<file path="src/rtl/axil_cfg_master_if.sv">
// AXI-Lite bus bundle between the config initiator and a register-file slave.
// Latency: wires only, no storage.
// Backpressure: carried by the per-channel valid/ready pairs.
interface axil_cfg_master_if #(
  parameter int ADDR_W = 32
);
  // write address channel
  logic [ADDR_W-1:0] m_awaddr;
  logic              m_awvalid;
  logic              m_awready;
  // write data channel
  logic [31:0]       m_wdata;
  logic [3:0]        m_wstrb;
  logic              m_wvalid;
  logic              m_wready;
  // write response channel
  logic [1:0]        m_bresp;
  logic              m_bvalid;
  logic              m_bready;
  // read address channel
  logic [ADDR_W-1:0] m_araddr;
  logic              m_arvalid;
  logic              m_arready;
  // read data channel
  logic [31:0]       m_rdata;
  logic [1:0]        m_rresp;
  logic              m_rvalid;
  logic              m_rready;

  modport master (
    output m_awaddr, m_awvalid, input m_awready,
    output m_wdata, m_wstrb, m_wvalid, input m_wready,
    input  m_bresp, m_bvalid, output m_bready,
    output m_araddr, m_arvalid, input m_arready,
    input  m_rdata, m_rresp, m_rvalid, output m_rready
  );

  modport slave (
    input  m_awaddr, m_awvalid, output m_awready,
    input  m_wdata, m_wstrb, m_wvalid, output m_wready,
    output m_bresp, m_bvalid, input m_bready,
    input  m_araddr, m_arvalid, output m_arready,
    output m_rdata, m_rresp, m_rvalid, input m_rready
  );
endinterface

</file>
<file path="src/rtl/axil_cfg_master.sv">
// Single-outstanding AXI-Lite initiator: one cmd in -> one AXI-Lite read/write -> one rsp out.
// Latency: cmd accept T0, AW/W or AR valid T1, B/R ready T2, rsp_valid T3 with a zero-wait slave.
// Backpressure: cmd_ready only in IDLE; rsp held until rsp_ready; a silent slave stalls forever.
module axil_cfg_master #(
  parameter int ADDR_W = 32,
  parameter int CNT_W  = 16
) (
  input  logic              clk,
  input  logic              rst,
  // command stream
  input  logic              cmd_valid,
  output logic              cmd_ready,
  input  logic              cmd_write,
  input  logic [ADDR_W-1:0] cmd_addr,
  input  logic [31:0]       cmd_wdata,
  input  logic [3:0]        cmd_wstrb,
  // response stream
  output logic              rsp_valid,
  input  logic              rsp_ready,
  output logic              rsp_write,
  output logic [31:0]       rsp_rdata,
  output logic [1:0]        rsp_resp,
  // status
  output logic              err_sticky,
  input  logic              err_clr,
  output logic [CNT_W-1:0]  txn_count,
  // AXI-Lite master port
  axil_cfg_master_if.master axi
);

  typedef enum logic [2:0] {
    IDLE    = 3'd0,
    WR_REQ  = 3'd1,
    WR_RESP = 3'd2,
    RD_REQ  = 3'd3,
    RD_RESP = 3'd4,
    RSP     = 3'd5
  } state_t;

  state_t state;
  state_t state_nxt;

  logic cmd_acc;
  logic b_cap;
  logic r_cap;
  logic rsp_hs;
  logic err_set;

  // Ready depends only on state and reset so the upstream sequencer never sees a comb loop.
  assign cmd_ready = (state == IDLE) & ~rst;
  assign cmd_acc   = cmd_valid & cmd_ready;
  assign b_cap     = (state == WR_RESP) & axi.m_bvalid;
  assign r_cap     = (state == RD_RESP) & axi.m_rvalid;
  assign rsp_hs    = rsp_valid & rsp_ready;
  assign err_set   = (b_cap & (axi.m_bresp != 2'b00)) | (r_cap & (axi.m_rresp != 2'b00));

  // State register; reset drops any in-flight command without a response.
  always_ff @(posedge clk) begin
    if (rst) state <= IDLE;
    else     state <= state_nxt;
  end

  // Next-state logic; AW and W are tracked by their own valids, so either order completes WR_REQ.
  always_comb begin
    state_nxt = state;
    case (state)
      IDLE:    if (cmd_acc) state_nxt = cmd_write ? WR_REQ : RD_REQ;
      WR_REQ:  if ((~axi.m_awvalid | axi.m_awready) & (~axi.m_wvalid | axi.m_wready))
                 state_nxt = WR_RESP;
      WR_RESP: if (axi.m_bvalid) state_nxt = RSP;
      RD_REQ:  if (axi.m_arready) state_nxt = RD_RESP;
      RD_RESP: if (axi.m_rvalid) state_nxt = RSP;
      RSP:     if (rsp_ready) state_nxt = IDLE;
      default: state_nxt = IDLE;
    endcase
  end

  // Registered AXI and response outputs, derived from the next state so they line up with it.
  always_ff @(posedge clk) begin
    if (rst) begin
      axi.m_awaddr  <= '0;
      axi.m_awvalid <= 1'b0;
      axi.m_wdata   <= '0;
      axi.m_wstrb   <= '0;
      axi.m_wvalid  <= 1'b0;
      axi.m_bready  <= 1'b0;
      axi.m_araddr  <= '0;
      axi.m_arvalid <= 1'b0;
      axi.m_rready  <= 1'b0;
      rsp_valid     <= 1'b0;
      rsp_write     <= 1'b0;
      rsp_rdata     <= '0;
      rsp_resp      <= '0;
    end else begin
      // payload is latched once at accept and held stable until the matching handshake
      if (cmd_acc) begin
        axi.m_awaddr <= cmd_addr;
        axi.m_araddr <= cmd_addr;
        axi.m_wdata  <= cmd_wdata;
        axi.m_wstrb  <= cmd_wstrb;
        rsp_write    <= cmd_write;
      end
      // each write-request valid drops independently after its own handshake
      if (cmd_acc & cmd_write)                    axi.m_awvalid <= 1'b1;
      else if (axi.m_awvalid & axi.m_awready)     axi.m_awvalid <= 1'b0;
      if (cmd_acc & cmd_write)                    axi.m_wvalid  <= 1'b1;
      else if (axi.m_wvalid & axi.m_wready)       axi.m_wvalid  <= 1'b0;
      axi.m_arvalid <= (state_nxt == RD_REQ);
      // response readies only in their own states, so early B/R stay pending on the bus
      axi.m_bready  <= (state_nxt == WR_RESP);
      axi.m_rready  <= (state_nxt == RD_RESP);
      rsp_valid     <= (state_nxt == RSP);
      if (b_cap) begin
        rsp_rdata <= 32'h0;
        rsp_resp  <= axi.m_bresp;
      end else if (r_cap) begin
        rsp_rdata <= axi.m_rdata;
        rsp_resp  <= axi.m_rresp;
      end
    end
  end

  // Sticky error flag; a new error in the same cycle as err_clr keeps it set.
  always_ff @(posedge clk) begin
    if (rst)          err_sticky <= 1'b0;
    else if (err_set) err_sticky <= 1'b1;
    else if (err_clr) err_sticky <= 1'b0;
  end

  // Completed-transaction counter, free-running wrap.
  always_ff @(posedge clk) begin
    if (rst)         txn_count <= '0;
    else if (rsp_hs) txn_count <= txn_count + CNT_W'(1);
  end

endmodule

</file>
<file path="src/flat_wrapper.sv">
// flat-port wrapper written by rule: the top's interface ports become plain ports
module axil_cfg_master_flat 
#(
  parameter int ADDR_W = 32,
  parameter int CNT_W  = 16
)
  (clk, rst, cmd_valid, cmd_ready, cmd_write, cmd_addr, cmd_wdata, cmd_wstrb, rsp_valid, rsp_ready, rsp_write, rsp_rdata, rsp_resp, err_sticky, err_clr, txn_count, axi_m_awaddr, axi_m_awvalid, axi_m_awready, axi_m_wdata, axi_m_wstrb, axi_m_wvalid, axi_m_wready, axi_m_bresp, axi_m_bvalid, axi_m_bready, axi_m_araddr, axi_m_arvalid, axi_m_arready, axi_m_rdata, axi_m_rresp, axi_m_rvalid, axi_m_rready);
  axil_cfg_master_if #(.ADDR_W(ADDR_W)) axi_i ();
  input  logic clk;
  input  logic rst;
  input  logic cmd_valid;
  output logic cmd_ready;
  input  logic cmd_write;
  input  logic [ADDR_W-1:0] cmd_addr;
  input  logic [31:0] cmd_wdata;
  input  logic [3:0] cmd_wstrb;
  output logic rsp_valid;
  input  logic rsp_ready;
  output logic rsp_write;
  output logic [31:0] rsp_rdata;
  output logic [1:0] rsp_resp;
  output logic err_sticky;
  input  logic err_clr;
  output logic [CNT_W-1:0] txn_count;
  output wire logic [$bits(axi_i.m_awaddr)-1:0] axi_m_awaddr;
  output wire logic [$bits(axi_i.m_awvalid)-1:0] axi_m_awvalid;
  input wire logic [$bits(axi_i.m_awready)-1:0] axi_m_awready;
  output wire logic [$bits(axi_i.m_wdata)-1:0] axi_m_wdata;
  output wire logic [$bits(axi_i.m_wstrb)-1:0] axi_m_wstrb;
  output wire logic [$bits(axi_i.m_wvalid)-1:0] axi_m_wvalid;
  input wire logic [$bits(axi_i.m_wready)-1:0] axi_m_wready;
  input wire logic [$bits(axi_i.m_bresp)-1:0] axi_m_bresp;
  input wire logic [$bits(axi_i.m_bvalid)-1:0] axi_m_bvalid;
  output wire logic [$bits(axi_i.m_bready)-1:0] axi_m_bready;
  output wire logic [$bits(axi_i.m_araddr)-1:0] axi_m_araddr;
  output wire logic [$bits(axi_i.m_arvalid)-1:0] axi_m_arvalid;
  input wire logic [$bits(axi_i.m_arready)-1:0] axi_m_arready;
  input wire logic [$bits(axi_i.m_rdata)-1:0] axi_m_rdata;
  input wire logic [$bits(axi_i.m_rresp)-1:0] axi_m_rresp;
  input wire logic [$bits(axi_i.m_rvalid)-1:0] axi_m_rvalid;
  output wire logic [$bits(axi_i.m_rready)-1:0] axi_m_rready;
  assign axi_m_awaddr = axi_i.m_awaddr;
  assign axi_m_awvalid = axi_i.m_awvalid;
  assign axi_i.m_awready = axi_m_awready;
  assign axi_m_wdata = axi_i.m_wdata;
  assign axi_m_wstrb = axi_i.m_wstrb;
  assign axi_m_wvalid = axi_i.m_wvalid;
  assign axi_i.m_wready = axi_m_wready;
  assign axi_i.m_bresp = axi_m_bresp;
  assign axi_i.m_bvalid = axi_m_bvalid;
  assign axi_m_bready = axi_i.m_bready;
  assign axi_m_araddr = axi_i.m_araddr;
  assign axi_m_arvalid = axi_i.m_arvalid;
  assign axi_i.m_arready = axi_m_arready;
  assign axi_i.m_rdata = axi_m_rdata;
  assign axi_i.m_rresp = axi_m_rresp;
  assign axi_i.m_rvalid = axi_m_rvalid;
  assign axi_m_rready = axi_i.m_rready;
  axil_cfg_master #(.ADDR_W(ADDR_W), .CNT_W(CNT_W)) u_core (.clk(clk), .rst(rst), .cmd_valid(cmd_valid), .cmd_ready(cmd_ready), .cmd_write(cmd_write), .cmd_addr(cmd_addr), .cmd_wdata(cmd_wdata), .cmd_wstrb(cmd_wstrb), .rsp_valid(rsp_valid), .rsp_ready(rsp_ready), .rsp_write(rsp_write), .rsp_rdata(rsp_rdata), .rsp_resp(rsp_resp), .err_sticky(err_sticky), .err_clr(err_clr), .txn_count(txn_count), .axi(axi_i));
endmodule
</file>
<file path="config.mk">
export PLATFORM = asap7
export DESIGN_NAME = axil_cfg_master_flat
export DESIGN_NICKNAME = d
export VERILOG_FILES = /design/src/rtl/axil_cfg_master_if.sv /design/src/rtl/axil_cfg_master.sv /design/src/flat_wrapper.sv
export SDC_FILE = /design/constraint.sdc
export NUM_CORES = 1
export LEC_CHECK = 0
export BUFFER_PORTS_ARGS = -buffer_cell BUFx4_ASAP7_75t_R
export CORE_MARGIN = 1.2
export CORE_UTILIZATION = 53
export CORNER = BC
export DETAILED_ROUTE_END_ITERATION = 8
export PLACE_DENSITY = 0.88
export SLEW_MARGIN = 20
export SYNTH_ARGS = -nofsm -noshare
export SYNTH_HDL_FRONTEND = slang
export SYNTH_SLANG_ARGS = --single-unit
</file>
<file path="constraint.sdc">
# times in ps, capacitances in fF
create_clock -name clk -period 370 [get_ports clk]
set_clock_uncertainty 5 [all_clocks]
set_input_delay 18.5 -clock clk [delete_from_list [all_inputs] [get_ports clk]]
set_output_delay 18.5 -clock clk [all_outputs]
set_load 1 [all_outputs]
</file>
==> results.yml, run 1 <==
status:
  status: "complete, no violations"
die:
  die-height_um: 14.52
  die_w_um: 14.52
  dieArea_um2: 210.9
  io_pins: 274
  core-area_um2: 143.1
  initial_core_util: 0.5444
  num_rows: 44
final_layout:
  final_cell_mix: "BUFx2, BUFx4, INVx1"
  fin_util: 0.9030
  fillers: 409
  fin_nets: 1264
  diodes: 0
  layout_commonest_cell: "BUFx2"
  area_growth_pct: 65.86
  finalNonFillerCells: 1249
  drive_gt1_frac: 0.5771
timing:
  drv_slew: 0
  slew_headroom: 0.2070
  period_share: 0.7594
  fmax_mhz: 3559
  finalSetupViolCount: 0
  min_period_ps: 281.0
  setup-tns-final_ps: 0
  finalHoldViolCount: 0
  hold_ws_ps: 0.4466
  rsz0062_at_grt: "no"
  worst_pin_slew_ps: 253.8
setup_path:
  reg2reg_depth: 6
  worstSetupStartpointType: "flop"
  cp.required_ps: 422
  crit_type: "flop to flop"
  r2r-end: "u_core.axi.m_wdata[16]$_SDFFE_PP0P_"
  critPathMaxFanout: 37
  worstPathArrival_ps: 333
  regToRegSetupSlack_ps: 89
  r2r_start: "u_core.state[2]$_SDFF_PP0_"
  end_kind: "flop"
detailed_routing:
  drt-m2-wl_um: 842
  detail_route.wl_per_cell_um: 2.356
  m3_length_um: 1475
  routed_wl_um: 2943
  drt_iter0_drc: 168
  drtPass1Iterations: 4
  vias: 8259
  drc_errors: 0
  ant_nets: 0
  wl_m4_um: 373
  via_per_inst: 6.612
cts:
  post_cts.repair.setup_buffers: 0
  root_buffer: "BUFx4"
  clockBufferDepth: 2
  clock_latency_ps: 62
  h-tree-depth: 4
  cts_tree: "built"
  cts.sinks: 129
  ctsResizeCount: 0
  clk_pin_slew_ps: 10
  numCtsBuffers: 17
grt:
  grtUsageTotal: 0.1476
  grt_pass1_vias: 7441
  grt-ovfl-total: 0
  grt_pass1_wl_um: 3894
  grt_max_degree: 91
min_path:
  hp-start: "axi_m_arready"
  hold_class: "input pin to flop"
  hold_end: "u_core.state[2]$_SDFF_PP0_"
  min_path_cells: 4
synth:
  synth_fp_nets: 752
  netlist_instances: 637
  ys_warn_count: 1
  synth_area_um2: 77.89
  yosysSeqAreaShare: 0.4830
  synth_ff_type: "DFFHQNx1"
  ys_types: 33
  syn-mean-instance-area_um2: 0.1223
  synth-seq-cells: 129
  synth-async-reset-ratio: 0
placement:
  portBuffers: 273
  dp_hpwl_um: 1515
  place_congestion: 0.5692
  placed_cells: 930
power:
  power-per-cell-area_nw_per_um2: 12110
  ir_worst_vdd_uv: 4673
  leakage_nw: 86.98
flow_run:
  maxCapViolCount: 0
critical path, cell delays in order, from the launching register on:
cell and delay, ps:
DFFHQNx1 55, INVx1 27, OR5x2 79, BUFx6f 39, AND3x1 21, AO21x1 20, BUFx2 17
worst max-delay path by stage:
stage | from | endpoint | slack, ps | cells after the start
final | u_core.state[2]$_SDFF_PP0_ | u_core.axi.m_wdata[16]$_SDFFE_PP0P_ | 89 | 6
after global routing | u_core.state[2]$_SDFF_PP0_ | u_core.axi.m_wdata[4]$_SDFFE_PP0P_ | 90 | 6
after CTS | u_core.state[2]$_SDFF_PP0_ | u_core.axi.m_wdata[18]$_SDFFE_PP0P_ | 105 | 6
after detailed placement | u_core.state[2]$_SDFF_PP0_ | u_core.axi.m_wdata[2]$_SDFFE_PP0P_ | 117 | 5
after global placement | u_core.state[2]$_SDFF_PP0_ | u_core.axi.m_wdata[20]$_SDFFE_PP0P_ | 122 | 5
after floorplan | u_core.txn_count[2]$_SDFFE_PP0P_ | u_core.txn_count[10]$_SDFFE_PP0P_ | 167 | 6
repair_timing:
item,4_1_cts,5_1_grt
hold buffers,193,95
endpoints found under the setup margin,0,0
hold endpoints to repair,111,44
per-layer routing:
metal	vias to the layer above	part of all wire	global-route usage
M1	3022	-	-
M2	4152	0.29	0.2709
M3	855	0.50	0.3010
M4	230	0.13	0.06902
M5	0	0.085	0.08278
M6	0	0	0
M7	-	0	0
final cells by class:
type,instances,area [µm²],area share
Tap cell,88,2.566,0.01986
Multi-Input combinational cell,300,28.81,0.2230
Clock buffer,28,4.666,0.03612
Clock inverter,3,0.2187,0.001693
Inverter,136,5.978,0.04628
Sequential cell,129,37.62,0.2912
Timing Repair Buffer,565,49.32,0.3818
metrics by stage:
stage               cell area [µm²]  total power [mW]  setup slack (ps)
global placement              103.3            0.9186             121.9
finish                        129.2             1.564             89.01
global route                  129.2             1.590             89.52
floorplan                     77.89            0.7861             167.1
detailed placement            103.3            0.9229             116.8
CTS                           122.3             1.513             104.9
power breakdown:
| part | leakage [nW] | internal, mW | switching, mW |
|---|---|---|---|
| registers | 21.1 | 0.594 | 0.0211 |
| logic | 61.5 | 0.241 | 0.157 |
| clock network | 4.38 | 0.338 | 0.213 |
kinds of logic after synthesis:
group           share of synthesized area
buf+inv                            0.1475
simple gates                       0.2016
flops                              0.4830
compound gates                     0.1554
xor+xnor                          0.01254
Yosys cell counts, drive strengths merged, types with 2 or more instances:
cell type / instances / area [µm²]
OAI21: 4 / 0.4666
DFFHQN: 129 / 37.62
BUF: 72 / 5.526
AND4: 2 / 0.2041
AO21: 74 / 6.474
NAND2: 43 / 3.762
NOR2: 5 / 0.4957
NOR3: 2 / 0.3208
OA211: 36 / 4.199
AND2: 12 / 1.050
OR5: 3 / 0.3499
OR4: 8 / 0.8311
OA21: 4 / 0.4082
OR2: 6 / 0.5832
INV: 136 / 5.963
OR3: 10 / 0.9769
XNOR2: 6 / 0.9769
AND3: 80 / 7.013
registers in the layout, summed over array words and instances, names as in the netlist:
register and flops:
u_core.axi.m_araddr 32, u_core.axi.m_arvalid 1, u_core.axi.m_awvalid 1, u_core.axi.m_bready 1
u_core.axi.m_rready 1, u_core.axi.m_wdata 32, u_core.axi.m_wstrb 4, u_core.axi.m_wvalid 1
u_core.err_sticky 1, u_core.rsp_rdata 32, u_core.rsp_resp 2, u_core.rsp_valid 1
u_core.rsp_write 1, u_core.state 3, u_core.txn_count 16
Note: power is estimated with default switching activity, not from simulation.
==> inputs of run 2 (changes only) <==
--- a/config.mk
+++ b/config.mk
@@ -7,10 +7,10 @@
 export LEC_CHECK = 0
 export BUFFER_PORTS_ARGS = -buffer_cell BUFx4_ASAP7_75t_R
 export CORE_MARGIN = 1.2
-export CORE_UTILIZATION = 53
+export CORE_UTILIZATION = 49
 export CORNER = BC
 export DETAILED_ROUTE_END_ITERATION = 8
-export PLACE_DENSITY = 0.88
+export PLACE_DENSITY = 0.82
 export SLEW_MARGIN = 20
 export SYNTH_ARGS = -nofsm -noshare
 export SYNTH_HDL_FRONTEND = slang
==> constraint.sdc (replaced) <==
# times in ps, capacitances in fF
create_clock -name clk -period 280 [get_ports clk]
set_clock_uncertainty 5 [all_clocks]
set_input_delay 14 -clock clk [delete_from_list [all_inputs] [get_ports clk]]
set_output_delay 14 -clock clk [all_outputs]
set_load 1 [all_outputs]
==> run 2 against run 1 <==
Sequential share of layout area is 1.2 points lower. Flip-flop and latch count is the same. Wire length is 4.1% lower. Core utilization decreased by 3.7 points. Critical path type unchanged. Critical endpoint is now u_core.axi.m_araddr[11]$_SDFFE_PP0P_. Largest power group is now clock.
==> results.yml, run 2 (synthesized netlist as in run 1, its figures left out) <==
timing:
  worst_pin_slew_ps: 177.3
  fmax_mhz: 3822
  finalHoldViolCount: 0
  setup-tns-final_ps: 0
  rsz0062_at_grt: "no"
  hold_ws_ps: 1.731
  period_share: 0.9345
  slew_headroom: 0.4459
  finalSetupViolCount: 0
  drv_slew: 0
  min_period_ps: 261.7
cts:
  ctsResizeCount: 0
  numCtsBuffers: 17
  post_cts.repair.setup_buffers: 0
  cts_hold_buffers: 195
  cts.sinks: 129
  cts_tree: "built"
  h-tree-depth: 4
  root_buffer: "BUFx4"
  clockBufferDepth: 2
  clk_pin_slew_ps: 11
  clock_latency_ps: 61
final_layout:
  fillers: 542
  layout_commonest_cell: "BUFx2"
  final_cell_mix: "BUFx2, BUFx4, INVx1"
  finalNonFillerCells: 1296
  drive_gt1_frac: 0.5922
  reg_top3: "u_core.axi.m_araddr x32, u_core.axi.m_wdata x32, u_core.rsp_rdata x32"
  design_area_um2: 134.8
  diodes: 0
  fin_nets: 1306
  area_growth_pct: 73.03
detailed_routing:
  detail_route.wl_per_cell_um: 2.177
  ant_nets: 0
  drtPass1Iterations: 4
  routed_wl_um: 2822
  drc_errors: 0
  via_per_inst: 6.274
  vias: 8131
  drt_iter0_drc: 125
setup_path:
  cp_num_cells: 6
  critPathMaxFanout: 22
  crit_family: "simple AND/OR/NAND/NOR gates"
  cp.required_ps: 331
  slowest_delay_ps: 69
  worstPathArrival_ps: 313
  crit_type: "flop to flop"
  path_cells: "INVx1 > OR5x2 > BUFx3 > AND3x1 > AO21x1 > BUFx2"
  end_kind: "flop"
  critPathBufInv: 3
  cp_slowest_cell: "OR5x2"
  reg2reg_depth: 6
  worstSetupStartpointType: "flop"
die:
  core-area_um2: 155.6
  initial_core_util: 0.5006
  num_rows: 46
  io_pins: 274
  die_w_um: 15.01
  dieArea_um2: 225.2
  die-height_um: 15.01
flow_run:
  maxCapViolCount: 0
placement:
  placed_cells: 936
  place_congestion: 0.5941
  dp_hpwl_um: 1525
  dpl_cell_area_um2: 103.6
  portBuffers: 273
status:
  status: "complete, no violations"
min_path:
  hold_class: "input pin to flop"
  min_path_cells: 5
grt:
  grt_pass1_vias: 7373
  grt_max_degree: 91
  grt_pass1_wl_um: 3848
  grt-ovfl-total: 0
  grtUsageTotal: 0.1354
power:
  ir_worst_vdd_uv: 7759
  leakage_nw: 92.68
  power-per-cell-area_nw_per_um2: 17580
==> run 2: cell type report <==
cell class,count,area [µm²],share of cell area
Clock buffer,28,6.838,0.05074
Clock inverter,4,0.3645,0.002705
Inverter,136,5.978,0.04436
Multi-Input combinational cell,300,28.81,0.2138
Sequential cell,129,37.62,0.2791
Tap cell,92,2.683,0.01991
Timing Repair Buffer,607,52.47,0.3894
==> run 2: path summary, 6_finish.rpt <==
| kind | start | to | slack [ps] |
|---|---|---|---|
| max | u_core.state[2]$_SDFF_PP0_ | u_core.axi.m_araddr[11]$_SDFFE_PP0P_ | 18 |
| min reg2reg | u_core.txn_count[13]$_SDFFE_PP0P_ | u_core.txn_count[13]$_SDFFE_PP0P_ | 44 |
| max reg2reg | u_core.state[2]$_SDFF_PP0_ | u_core.axi.m_araddr[11]$_SDFFE_PP0P_ | 18 |
| min | cmd_addr[28] | u_core.axi.m_araddr[28]$_SDFFE_PP0P_ | 2 |
==> run 2: per-stage QoR <==
stage | power, mW | utilization | worst slack (ps)
6_report | 2.370 | 0.8661 | 18.34
5_1_grt | 2.410 | 0.8661 | 17.12
4_1_cts | 2.301 | 0.8038 | 27.69
3_5_place_dp | 1.220 | 0.6661 | 39.36
3_3_place_gp | 1.214 | 0.6661 | 44.71
2_1_floorplan | 1.039 | - | 77.07
==> run 2: power breakdown <==
part           internal (mW)  switching (mW)  total [mW]
Sequential             0.785          0.0273       0.812
Combinational          0.326           0.204       0.531
Clock                  0.711           0.316        1.03
Total                   1.82           0.548        2.37
==> run 2: tightest hold or removal path: cells and delay by family <==
kind / cells / cell delay, ps
compound gates: 1 / 14
buf+inv: 4 / 52
==> run 2: per-layer routing <==
metal  wire length, µm  up-vias  track usage  part of all wire
M1                   -     3106            -                 -
M2                 844     4163       0.2513              0.30
M3                1473      679       0.2843              0.52
M4                 333      181      0.06552              0.12
M5                 171        2      0.06017             0.061
M6                   0        0            0                 0
M7                   0        -            0                 0
